==> config.mk <==
export PLATFORM = asap7
export DESIGN_NAME = div_hilo_sequencer
export DESIGN_NICKNAME = d
export VERILOG_FILES = /design/src/rtl/div_hilo_sequencer_pkg.sv /design/src/rtl/div_hilo_sequencer_step.sv /design/src/rtl/div_hilo_sequencer.sv
export SDC_FILE = /design/constraint.sdc
export NUM_CORES = 1
export LEC_CHECK = 0
export ABC_CLOCK_PERIOD_IN_PS = 820
export CAP_MARGIN = 20
export CORE_ASPECT_RATIO = 0.9
export CORE_MARGIN = 1.2
export CORE_UTILIZATION = 50
export CORNER = WC
export CTS_CLUSTER_DIAMETER = 10
export DETAILED_ROUTE_END_ITERATION = 8
export DONT_BUFFER_PORTS = 1
export PLACE_DENSITY = 0.68
export SYNTH_ARGS = -nofsm -noshare
export SYNTH_HDL_FRONTEND = slang
export SYNTH_SLANG_ARGS = --single-unit
export TNS_END_PERCENT = 5
==> constraint.sdc <==
# times in ps, capacitances in fF
create_clock -name clk -period 820 [get_ports clk]
set_input_delay 82 -clock clk [delete_from_list [all_inputs] [get_ports clk]]
set_output_delay 82 -clock clk [all_outputs]
set_load 1 [all_outputs]
==> src/rtl/div_hilo_sequencer_pkg.sv <==
// -----------------------------------------------------------------------------
// div_hilo_sequencer_pkg
// Shared definitions for the HI/LO divide engine: the FSM state encoding, the
// fixed request-to-commit latency and the divide-by-zero quotient pattern.
// The hazard unit imports this package so it can size its stall checks.
// -----------------------------------------------------------------------------
package div_hilo_sequencer_pkg;

  typedef enum logic [2:0] {
    ST_IDLE  = 3'd0,
    ST_PREP  = 3'd1,
    ST_RUN   = 3'd2,
    ST_FIXUP = 3'd3,
    ST_DONE  = 3'd4
  } div_state_e;

  // Cycles beyond the WIDTH loop iterations: PREP, FIXUP, and the commit into DONE.
  localparam int DIV_LATENCY_EXTRA = 3;

  // Edge that accepts start -> cycle in which done is high and HI/LO hold the result.
  function automatic int div_latency(input int width);
    return width + DIV_LATENCY_EXTRA;
  endfunction

  // Quotient reported for a zero divisor (all ones, any width up to 64).
  localparam logic [63:0] DIV0_QUOTIENT = '1;

endpackage

==> src/rtl/div_hilo_sequencer_step.sv <==
// -----------------------------------------------------------------------------
// div_hilo_sequencer_step
// One iteration of the restoring divider, purely combinational.
// {rem,quo} is shifted left one bit; if the shifted remainder is at least the
// divisor, the divisor is subtracted and a 1 enters the quotient LSB.
// Ports:
//   rem_i / quo_i  current partial remainder / quotient (dividend bits shift out)
//   dvs_i          divisor magnitude
//   rem_o / quo_o  values after this iteration
// -----------------------------------------------------------------------------
module div_step #(
  parameter int WIDTH = 32
) (
  input  logic [WIDTH-1:0] rem_i,
  input  logic [WIDTH-1:0] quo_i,
  input  logic [WIDTH-1:0] dvs_i,
  output logic [WIDTH-1:0] rem_o,
  output logic [WIDTH-1:0] quo_o
);

  logic [WIDTH:0]   rem_sh;
  logic             borrow;
  logic [WIDTH-1:0] diff;
  logic             ge;

  always_comb begin
    rem_sh         = {rem_i, quo_i[WIDTH-1]};
    {borrow, diff} = {1'b0, rem_sh[WIDTH-1:0]} - {1'b0, dvs_i};
    // rem_sh has WIDTH+1 bits; a set top bit always exceeds the divisor, and the
    // low WIDTH bits of the difference stay exact because the result is < divisor.
    ge             = rem_sh[WIDTH] | ~borrow;
    rem_o          = ge ? diff : rem_sh[WIDTH-1:0];
    quo_o          = {quo_i[WIDTH-2:0], ge};
  end

endmodule

==> src/rtl/div_hilo_sequencer.sv <==
// -----------------------------------------------------------------------------
// div_hilo_sequencer
// Multi-cycle DIV/DIVU engine for the EX stage. A request is captured in IDLE,
// operand magnitudes are formed in PREP, WIDTH restoring iterations run in RUN,
// signs are restored in FIXUP and the result commits into HI (remainder) and
// LO (quotient) on entry to DONE. Also owns HI/LO for MTHI/MTLO/MFHI/MFLO.
// Ports:
//   clk, rst             clock, synchronous active-high reset
//   start, is_signed     divide request (IDLE only) and DIV/DIVU select
//   a, b                 dividend / divisor, captured with start
//   cancel               pipeline flush; aborts PREP/RUN/FIXUP, drops an IDLE start
//   hi_we, lo_we, wdata  MTHI / MTLO writes
//   busy                 registered, high in PREP/RUN/FIXUP
//   stall                combinational pipeline hold
//   done                 one-cycle pulse in the cycle HI/LO show the result
//   hi, lo               HI / LO registers
// -----------------------------------------------------------------------------
module div_hilo_sequencer
  import div_hilo_sequencer_pkg::*;
#(
  parameter int WIDTH = 32
) (
  input  logic             clk,
  input  logic             rst,
  input  logic             start,
  input  logic             is_signed,
  input  logic [WIDTH-1:0] a,
  input  logic [WIDTH-1:0] b,
  input  logic             cancel,
  input  logic             hi_we,
  input  logic             lo_we,
  input  logic [WIDTH-1:0] wdata,
  output logic             busy,
  output logic             stall,
  output logic             done,
  output logic [WIDTH-1:0] hi,
  output logic [WIDTH-1:0] lo
);

  localparam int CW = $clog2(WIDTH);

  function automatic logic [WIDTH-1:0] abs_val(input logic signed [WIDTH-1:0] v);
    logic signed [WIDTH-1:0] n;
    n = -v;
    return v[WIDTH-1] ? n : v;
  endfunction

  function automatic logic [WIDTH-1:0] neg_if(input logic signed [WIDTH-1:0] v,
                                                input logic neg);
    logic signed [WIDTH-1:0] n;
    n = -v;
    return neg ? n : v;
  endfunction

  div_state_e       state_q, state_d;
  logic             busy_q, busy_d;
  logic             done_q, done_d;
  logic [WIDTH-1:0] hi_q, hi_d;
  logic [WIDTH-1:0] lo_q, lo_d;
  logic [WIDTH-1:0] a_q, a_d;
  logic [WIDTH-1:0] b_q, b_d;
  logic             sgn_q, sgn_d;
  logic             qneg_q, qneg_d;
  logic             rneg_q, rneg_d;
  logic             div0_q, div0_d;
  logic [WIDTH-1:0] rem_q, rem_d;
  logic [WIDTH-1:0] quo_q, quo_d;
  logic [WIDTH-1:0] dvs_q, dvs_d;
  logic [CW-1:0]    cnt_q, cnt_d;

  logic [WIDTH-1:0] step_rem, step_quo;

  div_step #(.WIDTH(WIDTH)) u_step (
    .rem_i (rem_q),
    .quo_i (quo_q),
    .dvs_i (dvs_q),
    .rem_o (step_rem),
    .quo_o (step_quo)
  );

  always_comb begin
    state_d = state_q;
    done_d  = 1'b0;
    hi_d    = hi_q;
    lo_d    = lo_q;
    a_d     = a_q;
    b_d     = b_q;
    sgn_d   = sgn_q;
    qneg_d  = qneg_q;
    rneg_d  = rneg_q;
    div0_d  = div0_q;
    rem_d   = rem_q;
    quo_d   = quo_q;
    dvs_d   = dvs_q;
    cnt_d   = cnt_q;

    // Moves to HI/LO first so a divide commit on the same edge overrides them.
    if (hi_we) hi_d = wdata;
    if (lo_we) lo_d = wdata;

    case (state_q)
      ST_IDLE: begin
        if (start && !cancel) begin
          state_d = ST_PREP;
          a_d     = a;
          b_d     = b;
          sgn_d   = is_signed;
        end
      end
      ST_PREP: begin
        if (cancel) begin
          state_d = ST_IDLE;
        end else begin
          state_d = ST_RUN;
          qneg_d  = sgn_q & (a_q[WIDTH-1] ^ b_q[WIDTH-1]);
          rneg_d  = sgn_q & a_q[WIDTH-1];
          div0_d  = (b_q == '0);
          rem_d   = '0;
          quo_d   = sgn_q ? abs_val($signed(a_q)) : a_q;
          dvs_d   = sgn_q ? abs_val($signed(b_q)) : b_q;
          cnt_d   = CW'(WIDTH - 1);
        end
      end
      ST_RUN: begin
        if (cancel) begin
          state_d = ST_IDLE;
        end else begin
          rem_d = step_rem;
          quo_d = step_quo;
          cnt_d = cnt_q - CW'(1);
          if (cnt_q == '0) state_d = ST_FIXUP;
        end
      end
      ST_FIXUP: begin
        if (cancel) begin
          state_d = ST_IDLE;
        end else begin
          state_d = ST_DONE;
          done_d  = 1'b1;
          if (div0_q) begin
            lo_d = DIV0_QUOTIENT[WIDTH-1:0];
            hi_d = a_q;
          end else begin
            lo_d = neg_if($signed(quo_q), qneg_q);
            hi_d = neg_if($signed(rem_q), rneg_q);
          end
        end
      end
      ST_DONE: begin
        state_d = ST_IDLE;
      end
      default: begin
        state_d = ST_IDLE;
      end
    endcase

    busy_d = (state_d == ST_PREP) || (state_d == ST_RUN) || (state_d == ST_FIXUP);
  end

  always_ff @(posedge clk) begin
    if (rst) begin
      state_q <= ST_IDLE;
      busy_q  <= 1'b0;
      done_q  <= 1'b0;
      hi_q    <= '0;
      lo_q    <= '0;
      a_q     <= '0;
      b_q     <= '0;
      sgn_q   <= 1'b0;
      qneg_q  <= 1'b0;
      rneg_q  <= 1'b0;
      div0_q  <= 1'b0;
      rem_q   <= '0;
      quo_q   <= '0;
      dvs_q   <= '0;
      cnt_q   <= '0;
    end else begin
      state_q <= state_d;
      busy_q  <= busy_d;
      done_q  <= done_d;
      hi_q    <= hi_d;
      lo_q    <= lo_d;
      a_q     <= a_d;
      b_q     <= b_d;
      sgn_q   <= sgn_d;
      qneg_q  <= qneg_d;
      rneg_q  <= rneg_d;
      div0_q  <= div0_d;
      rem_q   <= rem_d;
      quo_q   <= quo_d;
      dvs_q   <= dvs_d;
      cnt_q   <= cnt_d;
    end
  end

  assign busy  = busy_q;
  assign done  = done_q;
  assign hi    = hi_q;
  assign lo    = lo_q;
  assign stall = busy_q | ((state_q == ST_IDLE) & start & ~cancel);

endmodule

After elaboration in Yosys (flattened, before gate mapping)

Index checks and enable logic that the tools add are counted.

Reduce and logical (&&, ||, !) cells: 12
Muxes and demuxes: 31
Equality and inequality tests: 8
Bitwise logic cells: 10
$add $sub $neg: 6

Operators by type and width:

| operator                                          | number |
|---|---|
| two-way mux 32 bit                                | 19 |
| negator 32 bit                                    | 4 |
| case mux 32 bit (2 select lines)                  | 2 |
| subtractor 32 x 32 -> 33 bit                      | 1 |
| logical NOT 32 bit                                | 1 |
| == test 3 x 2 -> 1 bit (second input constant)    | 4 |
| two-way mux 3 bit                                 | 4 |
| case mux 3 bit (4 select lines)                   | 1 |
| two-way mux 5 bit                                 | 2 |
| case mux 5 bit (2 select lines)                   | 1 |
| == test 3 x 1 -> 1 bit (second input constant)    | 2 |
| logical NOT 5 bit                                 | 1 |
| subtractor 5 x 1 -> 5 bit (second input constant) | 1 |
| AND 1 bit                                         | 4 |
| inequality test 2 bit (second input constant)     | 2 |
| AND reduction 2 bit                               | 2 |
| logical NOT 3 bit                                 | 1 |
| NOT 1 bit                                         | 3 |
| AND reduction 3 bit                               | 1 |
| logical OR 1 bit                                  | 2 |
| two-way mux 2 bit                                 | 1 |
| bitwise OR 1 bit                                  | 2 |
| nonzero test 2 bit                                | 1 |
| OR reduction 2 bit                                | 1 |
| other kinds (4)                                   | 4 |

Input port bits: 103
Logic and storage cells: 82
Register bits: 238
Output and inout bits: 67

Longest topological paths before layout

Gate-level depths: netlist (run 1).

Depth after elaboration: 7
Mapped depth: 16
Mapped depth without buffers: 12

Cells and area by module

From an unflattened synthesis (run 1), not the netlist that was laid out.

Cells, all modules: 2177
Area, all modules: 259.305 um2

By module, submodules not included:

| module             | instances | area an instance (um2) | cells an instance |
|---|---|---|---|
| div_hilo_sequencer | 1         | 212.897                | 1740 |
| div_step           | 1         | 46.408                 | 437 |

Least setup slack after synthesis (run 1)

OpenSTA, ideal clock, no wires.

Path kind: flip-flop to flip-flop
From: register rem_q[0]
To: register rem_q[21]
Required time: 792.7 ps
Arrival time: 704.8 ps
Library setup time: 27.3 ps
Clock period less this slack: 732.2 ps
Stages on the path, launching flop included: 15
Buffers on the path: 3
Path slack: 87.8 ps
Cells stage by stage: DFFHQNx1 > INVx1 > FAx1 > NOR2x2 > MAJx2 > OA211x2 > AO21x2 > AO21x1 > BUFx6f > OA211x2 > NOR3x2 > BUFx2 > OR3x1 > AO32x1 > BUFx3

Cells in the longest elaborated chain, start to end: 6

Ends and longest elaborated chain:

| element                            | RTL line                      | text |
|---|---|---|
| start: declaration                 | div_hilo_sequencer.sv:66      | `logic [WIDTH-1:0] rem_q, rem_d;` |
| start signal: assignment           | div_hilo_sequencer.sv:189     | `rem_q <= rem_d;` |
| subtractor 32 x 32 -> 33 bit *     | div_hilo_sequencer_step.sv:28 | `{borrow, diff} = {1'b0, rem_sh[WIDTH-1:0]} - {1'b0, dvs_i};` |
| NOT 1 bit                          | div_hilo_sequencer_step.sv:31 | `ge = rem_sh[WIDTH] \| ~borrow;` |
| bitwise OR 1 bit                   | div_hilo_sequencer_step.sv:31 |  |
| two-way mux 32 bit *               | div_hilo_sequencer_step.sv:32 | `rem_o = ge ? diff : rem_sh[WIDTH-1:0];` |
| two-way mux 32 bit *               | div_hilo_sequencer.sv:125     | `if (cancel) begin` |
| case mux 32 bit (2 select lines) * | div_hilo_sequencer.sv:101     | `case (state_q)` |

Every way passes the cells marked *; elsewhere a longest branch is shown, timed or not. The select of a mux whose other input is x is not followed.
A chain may end at the register's enable or synchronous reset.

Final worst setup path (run 1)

From: register dvs_q[0]
To: register rem_q[28]

Cells in the longest elaborated chain, start to end: 6

Ends and longest elaborated chain:

| element                            | RTL line                      | text |
|---|---|---|
| start: declaration                 | div_hilo_sequencer.sv:68      | `logic [WIDTH-1:0] dvs_q, dvs_d;` |
| start signal: assignment           | div_hilo_sequencer.sv:191     | `dvs_q <= dvs_d;` |
| subtractor 32 x 32 -> 33 bit *     | div_hilo_sequencer_step.sv:28 |  |
| NOT 1 bit                          | div_hilo_sequencer_step.sv:31 |  |
| bitwise OR 1 bit                   | div_hilo_sequencer_step.sv:31 |  |
| two-way mux 32 bit *               | div_hilo_sequencer_step.sv:32 |  |
| two-way mux 32 bit *               | div_hilo_sequencer.sv:125     |  |
| case mux 32 bit (2 select lines) * | div_hilo_sequencer.sv:101     |  |

Marked as above.

==> qor.txt, run 1 <==
Outcome -> finished with violations
Failing checks -> negative hold slack, max-slew violations
Worst Reg-to-Reg Cells -> 13
Setup Skew -> 14.6 ps
Synth top area share -> 0.277
Core ar. -> 496 µm²
Highest Clock Rate -> 1310 MHz
Pre-antenna DRT Iters -> 4
Routability cong. -> 0.624
Worst vdd ir -> 1400 µV
N_diodes -> 0
First DRT Iteration DRCs -> 615
Setup violators final -> 0
Async S/R FF share, synth -> 0
Via density -> 8.67
Cell taking the most area after synthesis -> DFFHQNx1
Hold_ws -> -0.175 ps
RSZ-0062 raised after global routing -> no
DIE HEIGHT -> 23.7 µm
Total gr overflow -> 0
Hold/Removal Path Class -> input port to flop
CP endpoint kind -> flop
Post-route setup TNS -> 0 ps
Critical path peak fanout -> 17
Worst-Skew Late Latency -> 129 ps
Pin count of the biggest net entering global routing -> 94
Max-Cap Viols -> 0
Clock buffer depth -> 3
Syn. warnings -> 1
Layout Area Growth over Synthesis -> 1.89%
Mapped Avg Cell Area -> 0.123 µm²
Crit start category -> flop
Yosys reg bits -> 238
# rows -> 78
P per Cell Area -> 2860 nW/µm²
Placed Cells -> 1945
Leak pwr -> 3390 nW
Die area -> 615 µm²
Die width -> 26.0 µm
Initial Util -> 0.506
CTS root buf -> BUFx8
CTS Sinks -> 238
CTS Buf Count -> 18
Clock transition at the registers of the reported paths -> 30 ps
Fin worst setup slack -> 54.9 ps
Required time of the critical path -> 919 ps
Total Routing Usage GR -> 0.119
Share of post-route cells with drive strength above 1 -> 0.420
I/O Buffers -> 0
IO Count -> 170
Post-Route WL -> 6370 µm
Global-route wire length before repair -> 9290 µm
Post-synthesis net count -> 2146
Final cell count without fillers -> 2135
Slew margin rel. -> -0.0535
Final min period -> 765 ps
CTS tree -> done
Crit-path most repeated cell -> OA211x2
Via count -> 18500
Crit path kind -> flop to flop
Most common flop cell mapped by yosys -> DFFHQNx1
Arr. time, crit path -> 864 ps
Average wire per standard cell -> 2.99 µm
Overall power -> 0.000731 W
Library cells used by synthesis -> 52
Final Cycle Share -> 0.933
CP max-delay cell -> DFFHQNx1
Vias in the first global route -> 15800
Dpl ws -> 71.5 ps
Crit-path cells -> INVx1, NAND2x1, FAx1, NOR2x2, MAJx2, OA211x2, AO21x2, AO21x1, OA211x2, NOR3x2, BUFx3, OR4x1, AO32x1
H-Tree Depth -> 1
Register area share after synthesis -> 0.277
Layout Nets -> 2071
Synth area leaders -> DFFHQNx1 28%, OA211x2 10%, XNOR2x2 8.6%, BUFx2 7.0%, NAND2x1 5.5%
Worst path max stage delay -> 88 ps
Slew Viols, Final -> 25
Synth Cell Area -> 251 µm²
Storage element area -> 69.4 µm²
Multi-input logic area -> 152 µm²
Hold path cells -> 2
Fillers -> 2537
DRC Markers -> 0
Post-route ant nets -> 0
Measured slew at the worst slew-check pin -> 337 ps
Synthesized instance count -> 2042
Fin. Hold Viols -> 2
Final HPWL DP -> 4670 µm
[cell usage in the layout (no fill, tap or decap), drive strengths merged, types with 15 or more instances in the layout]
| master | count |
|---|---|
| OAI21 | 43 |
| BUF | 209 |
| OR2 | 65 |
| DFFHQN | 238 |
| NOR2 | 51 |
| AND4 | 29 |
| AOI211 | 51 |
| OA211 | 215 |
| XOR2 | 29 |
| NAND2 | 159 |
| INV | 180 |
| AO22 | 15 |
| AO32 | 43 |
| OR3 | 76 |
| AND2 | 95 |
| OA21 | 27 |
| XNOR2 | 139 |
| AND3 | 70 |
| AO21 | 149 |
[what timing repair did]
item                      4_1_cts  5_1_grt
hold buffers                  139       19
setup buffers                   0        0
hold endpoints to repair      148       19
[critical path: cells and delay by family (launching register included)]
family,cells,cell delay [ps]
fa+ha+maj,2,125
simple gates,4,165
buf+inv,2,106
flops,1,88
compound gates,5,245
[cells in the mapped netlist, types with 4 or more instances]
library cell  number
BUFx2            242
DFFHQNx1         238
OA211x2          215
INVx1            170
NAND2x1          159
AO21x1           148
XNOR2x2          135
AND2x2            95
OR3x1             76
AND3x1            70
OR2x2             65
AOI211x1          51
NOR2x1            50
AO32x1            43
OAI21x1           43
BUFx3             30
OA21x2            27
AND4x1            25
XOR2x2            22
AO22x1            14
AOI21x1           14
AO221x1           11
MAJx2             11
OA31x2            11
AND5x1            10
XOR2x1             7
BUFx6f             6
OR4x1              5
AND4x2             4
AND5x2             4
AO31x2             4
OA33x2             4
XNOR2x1            4
[where the power goes]
group	leakage [nW]	total [W]	internal [W]	switching, W
logic	2610	0.000182	0.0000955	0.0000837
clock network	150	0.000243	0.000126	0.000116
registers	633	0.000307	0.000287	0.0000185
[registers in the layout, indices dropped and copies added (netlist names), 3 cells and up]
signal / cells
a_q: 32
rem_q: 32
b_q: 32
state_q: 3
dvs_q: 32
hi: 32
quo_q: 32
lo: 32
cnt_q: 5
[metal layers]
| layer | routed length, µm | GRT usage | vias to the layer above | share of wire |
|---|---|---|---|---|
| M1 | - | - | 6814 | - |
| M2 | 2580 | 0.314 | 10200 | 0.40 |
| M3 | 2740 | 0.212 | 1413 | 0.43 |
| M4 | 909 | 0.0436 | 134 | 0.14 |
| M5 | 141 | 0.0162 | 3 | 0.022 |
| M6 | 1 | 0 | 0 | 0.00016 |
| M7 | 0 | 0 | - | 0 |
[cell type report]
cell class | count | share of cell area
Multi-Input combinational cell | 1348 | 0.594
Sequential cell | 238 | 0.272
Timing Repair Buffer | 188 | 0.0551
Clock buffer | 21 | 0.0230
Clock inverter | 11 | 0.00850
Inverter | 173 | 0.0300
Tap cell | 156 | 0.0178
[final timing paths]
check	startpoint	to	slack, ps
setup reg to reg	dvs_q[0]	rem_q[28]	55
setup / recovery	dvs_q[0]	rem_q[28]	55
hold / removal	a[25]	a_q[25]	-0.2
hold reg to reg	quo_q[4]	quo_q[4]	96
[per-stage QoR]
stage	utilization	area, µm²
after floorplan	-	251
after global placement	0.476	236
after detailed placement	0.476	236
after CTS	0.513	254
after global routing	0.516	256
final	0.516	256
[cells by family (layout without fill, tap and decap cells)]
group                    Yosys count  count (layout)  share of synthesized area
AO/OA/AOI/OAI                    597             597                      0.282
XOR/XNOR                         168             168                      0.108
adder cells (fa/ha/maj)           12              12                    0.00657
buffers and inverters            456             393                      0.118
flip-flops                       238             238                      0.277
AND/OR/NAND/NOR                  571             571                      0.208
Note: power is estimated with default switching activity, not from simulation.
==> inputs of run 2 (changes only) <==
--- a/config.mk
+++ b/config.mk
@@ -17,5 +17,7 @@
 export PLACE_DENSITY = 0.68
 export SYNTH_ARGS = -nofsm -noshare
 export SYNTH_HDL_FRONTEND = slang
+export SYNTH_HIERARCHICAL = 1
+export SYNTH_MINIMUM_KEEP_SIZE = 0
 export SYNTH_SLANG_ARGS = --single-unit
 export TNS_END_PERCENT = 5
==> qor.txt, run 2 <==
Simple-gate share of the synthesized area -> 0.211
Crit start category -> flop
Vias in the first global route -> 16100
M4 WL -> 863 µm
Via count -> 19000
P per Cell Area -> 2860 nW/µm²
Xor/xnor cell area share of the yosys netlist -> 0.119
Synthesized instance count -> 2177
Pin count of the biggest net entering global routing -> 122
Pre-antenna DRT Iters -> 6
CP max-delay cell -> DFFHQNx1
Worst vdd ir -> 1590 µV
Mapped Avg Cell Area -> 0.119 µm²
Total Routing Usage GR -> 0.116
Setup Skew -> 13.3 ps
Hold path cells -> 3
Most frequent cells in the layout -> 246 x INVx1, 235 x DFFHQNx1, 192 x AO21x1, 192 x BUFx2, 187 x OA211x2
IO Count -> 170
Top-count cell post-synth -> BUFx2
Synth top area share -> 0.268
Synth Cell Area -> 259 µm²
Clock transition at the registers of the reported paths -> 24 ps
Outcome -> finished clean
Worst-Skew Late Latency -> 127 ps
Via density -> 8.33
CP endpoint kind -> flop
Final HPWL DP -> 4800 µm
Total gr overflow -> 0
Global-route wire length before repair -> 9440 µm
Register area share after synthesis -> 0.268
Post-route ant nets -> 0
Critical path peak fanout -> 9
Cell taking the most area after synthesis -> DFFHQNx1
Required time of the critical path -> 925 ps
M2 wire length -> 2720 µm
Max-Cap Viols -> 0
Hold/Removal Path Class -> input port to flop
Overall power -> 0.000760 W
Highest Clock Rate -> 1320 MHz
Slew margin rel. -> 0.0538
Die area -> 634 µm²
Final Cycle Share -> 0.924
Die width -> 26.4 µm
Fin. Hold Viols -> 0
RSZ-0062 raised after global routing -> no
Slew Viols, Final -> 0
Layout Area Growth over Synthesis -> 2.30%
Crit Reg-Reg Startpoint -> quo_q[31]
Clock buffer depth -> 3
Most common flop cell mapped by yosys -> DFFHQNx1
Worst R2R Setup Slack -> 62 ps
Library cells used by synthesis -> 45
CTS root buf -> BUFx8
Placed Cells -> 2091
Top layer in use -> M5
Async S/R FF share, synth -> 0
Post-synthesis net count -> 2281
Core ar. -> 510 µm²
CTS Sinks -> 238
Worst path max stage delay -> 83 ps
Dpl ws -> 19.6 ps
Measured slew at the worst slew-check pin -> 303 ps
H-Tree Depth -> 1
Leak pwr -> 3590 nW
Fillers -> 2527
DRC Markers -> 0
CTS tree -> done
DIE HEIGHT -> 24.0 µm
Routability cong. -> 0.606
N_diodes -> 0
Hold path startpoint -> lo_we
Fin worst setup slack -> 62.1 ps
Initial Util -> 0.508
Layout Nets -> 2217
Largest family of logic cells by synthesized area -> compound AO/OA/AOI/OAI gates
Share of post-route cells with drive strength above 1 -> 0.401
CTS Buf Count -> 17
Crit-path cells -> INVx1, INVx1, AND2x2, FAx1, MAJx2, MAJx2, AOI211x1, OA21x2, OA211x2, OA31x2, OA21x2, BUFx3, OR2x2, XNOR2x2, AO22x1, AND2x2
Commonest non-fill, non-tap cell in the layout -> INVx1
# rows -> 79
Hold EP -> lo[20]
Final cell count without fillers -> 2282
Average wire per standard cell -> 2.86 µm
Synth area leaders -> DFFHQNx1 27%, OA211x2 8.4%, XNOR2x2 7.3%, BUFx2 7.3%, AO21x1 6.5%
Yosys reg bits -> 238
Synth cell count leaders -> 259 x BUFx2, 247 x INVx1, 238 x DFFHQNx1, 192 x AO21x1, 187 x OA211x2
Post-route setup TNS -> 0 ps
Final min period -> 758 ps
First DRT Iteration DRCs -> 449
Post-synthesis compound-gate area fraction -> 0.262
Arr. time, crit path -> 863 ps
Crit path kind -> flop to flop
Post-synthesis adder-cell area fraction -> 0.0155
I/O Buffers -> 0
Reg2Reg Capture Point -> rem_q[6]
Syn. warnings -> 33
Detailed-routed wire length on M3 -> 2790 µm
Worst Reg-to-Reg Cells -> 16
Post-Route WL -> 6520 µm
Setup violators final -> 0
run 2: changes by cell type in the layout (fill, tap and decap cells not counted), moves of 22 or more:
| cell | delta |
|---|---|
| AND2x2 | +52 |
| AND3x1 | +22 |
| AO21x1 | +44 |
| AO32x1 | -27 |
| INVx1 | +77 |
| NAND2x1 | -23 |
| OA211x2 | -28 |
| OR2x2 | -36 |
| XNOR2x1 | +35 |
run 2: repair_timing:
action | in CTS | in global routing
hold buffers | 101 | 59
endpoints found under the hold margin | 123 | 58
setup buffers | 0 | 1
endpoints found under the setup margin | 0 | 17
run 2: report_power, final:
part           switching [W]  internal [W]
Clock               0.000110      0.000136
Sequential         0.0000171      0.000288
Combinational      0.0000924      0.000113
run 2: worst max-delay path by stage:
stage	startpoint	end	slack [ps]	depth (start not counted)
after floorplan	quo_q[31]	quo_q[0]	65	17
after global placement	quo_q[31]	rem_q[24]	31	16
after detailed placement	quo_q[31]	rem_q[24]	20	16
after CTS	quo_q[31]	rem_q[24]	13	16
after global routing	quo_q[31]	rem_q[6]	33	16
final	quo_q[31]	rem_q[6]	62	16
run 2: through the flow:
step,util,cell area (µm²),hold slack (ps)
after floorplan,-,259,88.2
after global placement,0.481,245,88.0
after detailed placement,0.481,245,87.1
after CTS,0.511,261,0.0349
after global routing,0.520,265,0.629
final,0.520,265,3.26
run 2: worst max-delay path, delay by kind of cell, from the launching register on:
kind                     cells  cell delay (ps)
AO/OA/AOI/OAI                6              266
adder cells (fa/ha/maj)      3              140
AND/OR/NAND/NOR              3              108
buffers and inverters        3               95
flip-flops                   1               83
XOR/XNOR                     1               42
run 2: cell type report:
type	count	area, µm²	area share
multi-input cells	1411	158	0.594
flip-flops and latches	238	69.4	0.262
repair buffers	197	14.8	0.0557
inverters	248	10.9	0.0411
clock buffers	24	6.52	0.0246
well taps	158	4.61	0.0174
clock inverters	6	1.34	0.00506
run 2: cells by family (layout without fill, tap and decap cells):
family,count (synthesis),in the layout
compound gates,597,597
xor+xnor,189,189
fa+ha+maj,30,30
simple gates,595,595
buf+inv,528,475
flops,238,238
run 2: routing by layer:
metal  global-route usage  vias to the layer above
M1                      -                     7070
M2                  0.313                    10400
M3                  0.203                     1450
M4                 0.0393                      124
M5                 0.0161                        0
M6                      0                        0
M7                      0                        -
==> inputs of run 3 (changes only) <==
--- a/config.mk
+++ b/config.mk
@@ -5,6 +5,7 @@
 export SDC_FILE = /design/constraint.sdc
 export NUM_CORES = 1
 export LEC_CHECK = 0
+export ABC_AREA = 1
 export ABC_CLOCK_PERIOD_IN_PS = 820
 export CAP_MARGIN = 20
 export CORE_ASPECT_RATIO = 0.9
==> qor.txt, run 3 <==
Hold/Removal Path Class -> input port to flop
Leak pwr -> 4120 nW
H-Tree Depth -> 1
Design area -> 305 µm²
Critical path peak fanout -> 9
Async S/R FF share, synth -> 0
Worst-Skew Late Latency -> 128 ps
Core ar. -> 577 µm²
Total gr overflow -> 0
Setup violators final -> 0
I/O Buffers -> 0
Library cells used by synthesis -> 37
Synth Cell Area -> 293 µm²
Final cell count without fillers -> 2847
Required time of the critical path -> 937 ps
Worst vdd ir -> 1370 µV
Final Cycle Share -> 0.912
Average wire per standard cell -> 2.68 µm
Mapped Avg Cell Area -> 0.112 µm²
Max-Cap Viols -> 0
CTS Buf Count -> 17
Clock buffer depth -> 3
Crit path kind -> flop to flop
Die width -> 27.9 µm
Placed cell area -> 287 µm²
Top-count cell post-synth -> NAND2x1
Cell taking the most area after synthesis -> DFFHQNx1
Placed Cells -> 2671
Arr. time, crit path -> 865 ps
Storage element area -> 69.4 µm²
M2 wire length -> 3120 µm
Hold EP -> lo[23]
CP max-delay cell -> DFFHQNx1
Final min period -> 748 ps
Slew Viols, Final -> 0
Family with the most delay on the worst path -> buffers and inverters
Pre-antenna DRT Iters -> 4
Routability cong. -> 0.633
Synth top area share -> 0.237
Worst path max stage delay -> 100 ps
Clock transition at the registers of the reported paths -> 23 ps
Synth area leaders -> DFFHQNx1 24%, NAND2x1 11%, AOI21x1 9.2%, OA21x2 7.9%, OAI21x1 7.0%
CTS Hold Bufs -> 133
Fillers -> 3148
Reg2Reg Capture Point -> rem_q[16]
Register area share after synthesis -> 0.237
Synthesized instance count -> 2620
Post-Route WL -> 7630 µm
CTS root buf -> BUFx8
Die area -> 708 µm²
Synth cell count leaders -> 365 x NAND2x1, 362 x INVx1, 238 x DFFHQNx1, 232 x AOI21x1, 226 x OA21x2
P per Cell Area -> 2510 nW/µm²
Postcts setup bufs -> 0
N_diodes -> 0
Crit-path cells -> INVx1, INVx1, FAx1, OAI21x1, AOI21x1, NAND2x1, AOI21x1, OAI21x1, INVx2, NOR2x2, BUFx2, NAND2x1, OAI21x1, AO22x1, AND2x2
DIE HEIGHT -> 25.4 µm
DRC Markers -> 0
Setup Skew -> 12.9 ps
Share of post-route cells with drive strength above 1 -> 0.268
CP endpoint kind -> flop
Most common flop cell mapped by yosys -> DFFHQNx1
# rows -> 84
Outcome -> finished clean
Most frequent cells in the layout -> 365 x NAND2x1, 357 x INVx1, 237 x DFFHQNx1
CTS Sinks -> 238
Crit start category -> flop
Crit Reg-Reg Startpoint -> rem_q[0]
Via count -> 22100
Via density -> 7.77
Post-route setup TNS -> 0 ps
Multi-input logic area -> 193 µm²
Commonest non-fill, non-tap cell in the layout -> NAND2x1
Post-synthesis net count -> 2724
Yosys reg bits -> 238
RSZ-0062 raised after global routing -> no
Post-route ant nets -> 0
Global-route wire length before repair -> 11300 µm
Fin. Hold Viols -> 0
Detailed-routed wire length on M3 -> 3360 µm
Layout Nets -> 2729
Worst R2R Setup Slack -> 72 ps
Initial Util -> 0.508
Highest Clock Rate -> 1340 MHz
Hold path startpoint -> lo_we
Slew margin rel. -> 0.175
Measured slew at the worst slew-check pin -> 264 ps
Layout Area Growth over Synthesis -> 4.21%
CTS tree -> done
IO Count -> 170
Crit path buffers/inverters -> 4
Final HPWL DP -> 5980 µm
Hold path cells -> 3
Syn. warnings -> 33
Vias in the first global route -> 19600
Crit-path most repeated cell -> OAI21x1
First DRT Iteration DRCs -> 474
Worst Reg-to-Reg Cells -> 15
M4 WL -> 908 µm
Total Routing Usage GR -> 0.127
Pin count of the biggest net entering global routing -> 67
==> run 3: cell types whose count changed in the layout (fill, tap and decap cells not counted), sizes merged, moves of 125 or more <==
cell	previous run	this run
OAI21	25	175
OA211	187	32
XNOR2	157	32
AOI21	24	232
NAND2	136	369
OA21	48	226
NOR2	68	209
==> run 3: layout make-up <==
| class | instances | share of cell area |
|---|---|---|
| clock buffers | 23 | 0.0190 |
| clock inverters | 7 | 0.00468 |
| inverters | 371 | 0.0540 |
| multi-input cells | 1823 | 0.632 |
| flip-flops and latches | 238 | 0.227 |
| well taps | 211 | 0.0202 |
| repair buffers | 174 | 0.0430 |
==> run 3: stage by stage <==
stage	util	power [W]	worst slack (ps)	hold slack, ps
2_1_floorplan	-	0.000516	171	84.5
3_3_place_gp	0.498	0.000529	102	86.3
3_5_place_dp	0.498	0.000531	94.3	90.0
4_1_cts	0.528	0.000765	89.1	0.128
5_1_grt	0.529	0.000787	45.9	0.994
6_report	0.529	0.000765	72.1	1.57
==> run 3: tightest hold or removal path, stage by stage <==
cell and delay, ps:
OA21x2 26, AO21x1 27, AOI21x1 12
==> run 3: power breakdown <==
part / switching, W / internal [W] / total [W]
combinational: 0.000132 / 0.0000998 / 0.000235
clock: 0.000106 / 0.000120 / 0.000226
sequential: 0.0000158 / 0.000288 / 0.000304
==> run 3: logic make-up after synthesis <==
logic type / Yosys count / synth area share
simple gates: 811 / 0.257
xor+xnor: 121 / 0.0663
buf+inv: 559 / 0.105
flops: 238 / 0.237
fa+ha+maj: 2 / 0.00114
compound gates: 889 / 0.334
==> run 3: worst max path at each step <==
stage               startpoint   endpoint  slack, ps  cells after the start
floorplan             rem_q[0]   rem_q[9]        171                     15
global placement      rem_q[0]  rem_q[15]        102                     15
detailed placement    rem_q[0]  rem_q[16]         94                     15
CTS                   rem_q[0]  rem_q[16]         89                     15
finish                rem_q[0]  rem_q[16]         72                     15
global route          rem_q[0]  rem_q[16]         46                     15
==> run 3: routing by layer <==
layer	vias up	part of all wire	global-route usage
M1	8471	-	-
M2	12100	0.41	0.326
M3	1442	0.44	0.232
M4	163	0.12	0.0385
M5	0	0.031	0.0247
M6	0	0	0
M7	-	0	0
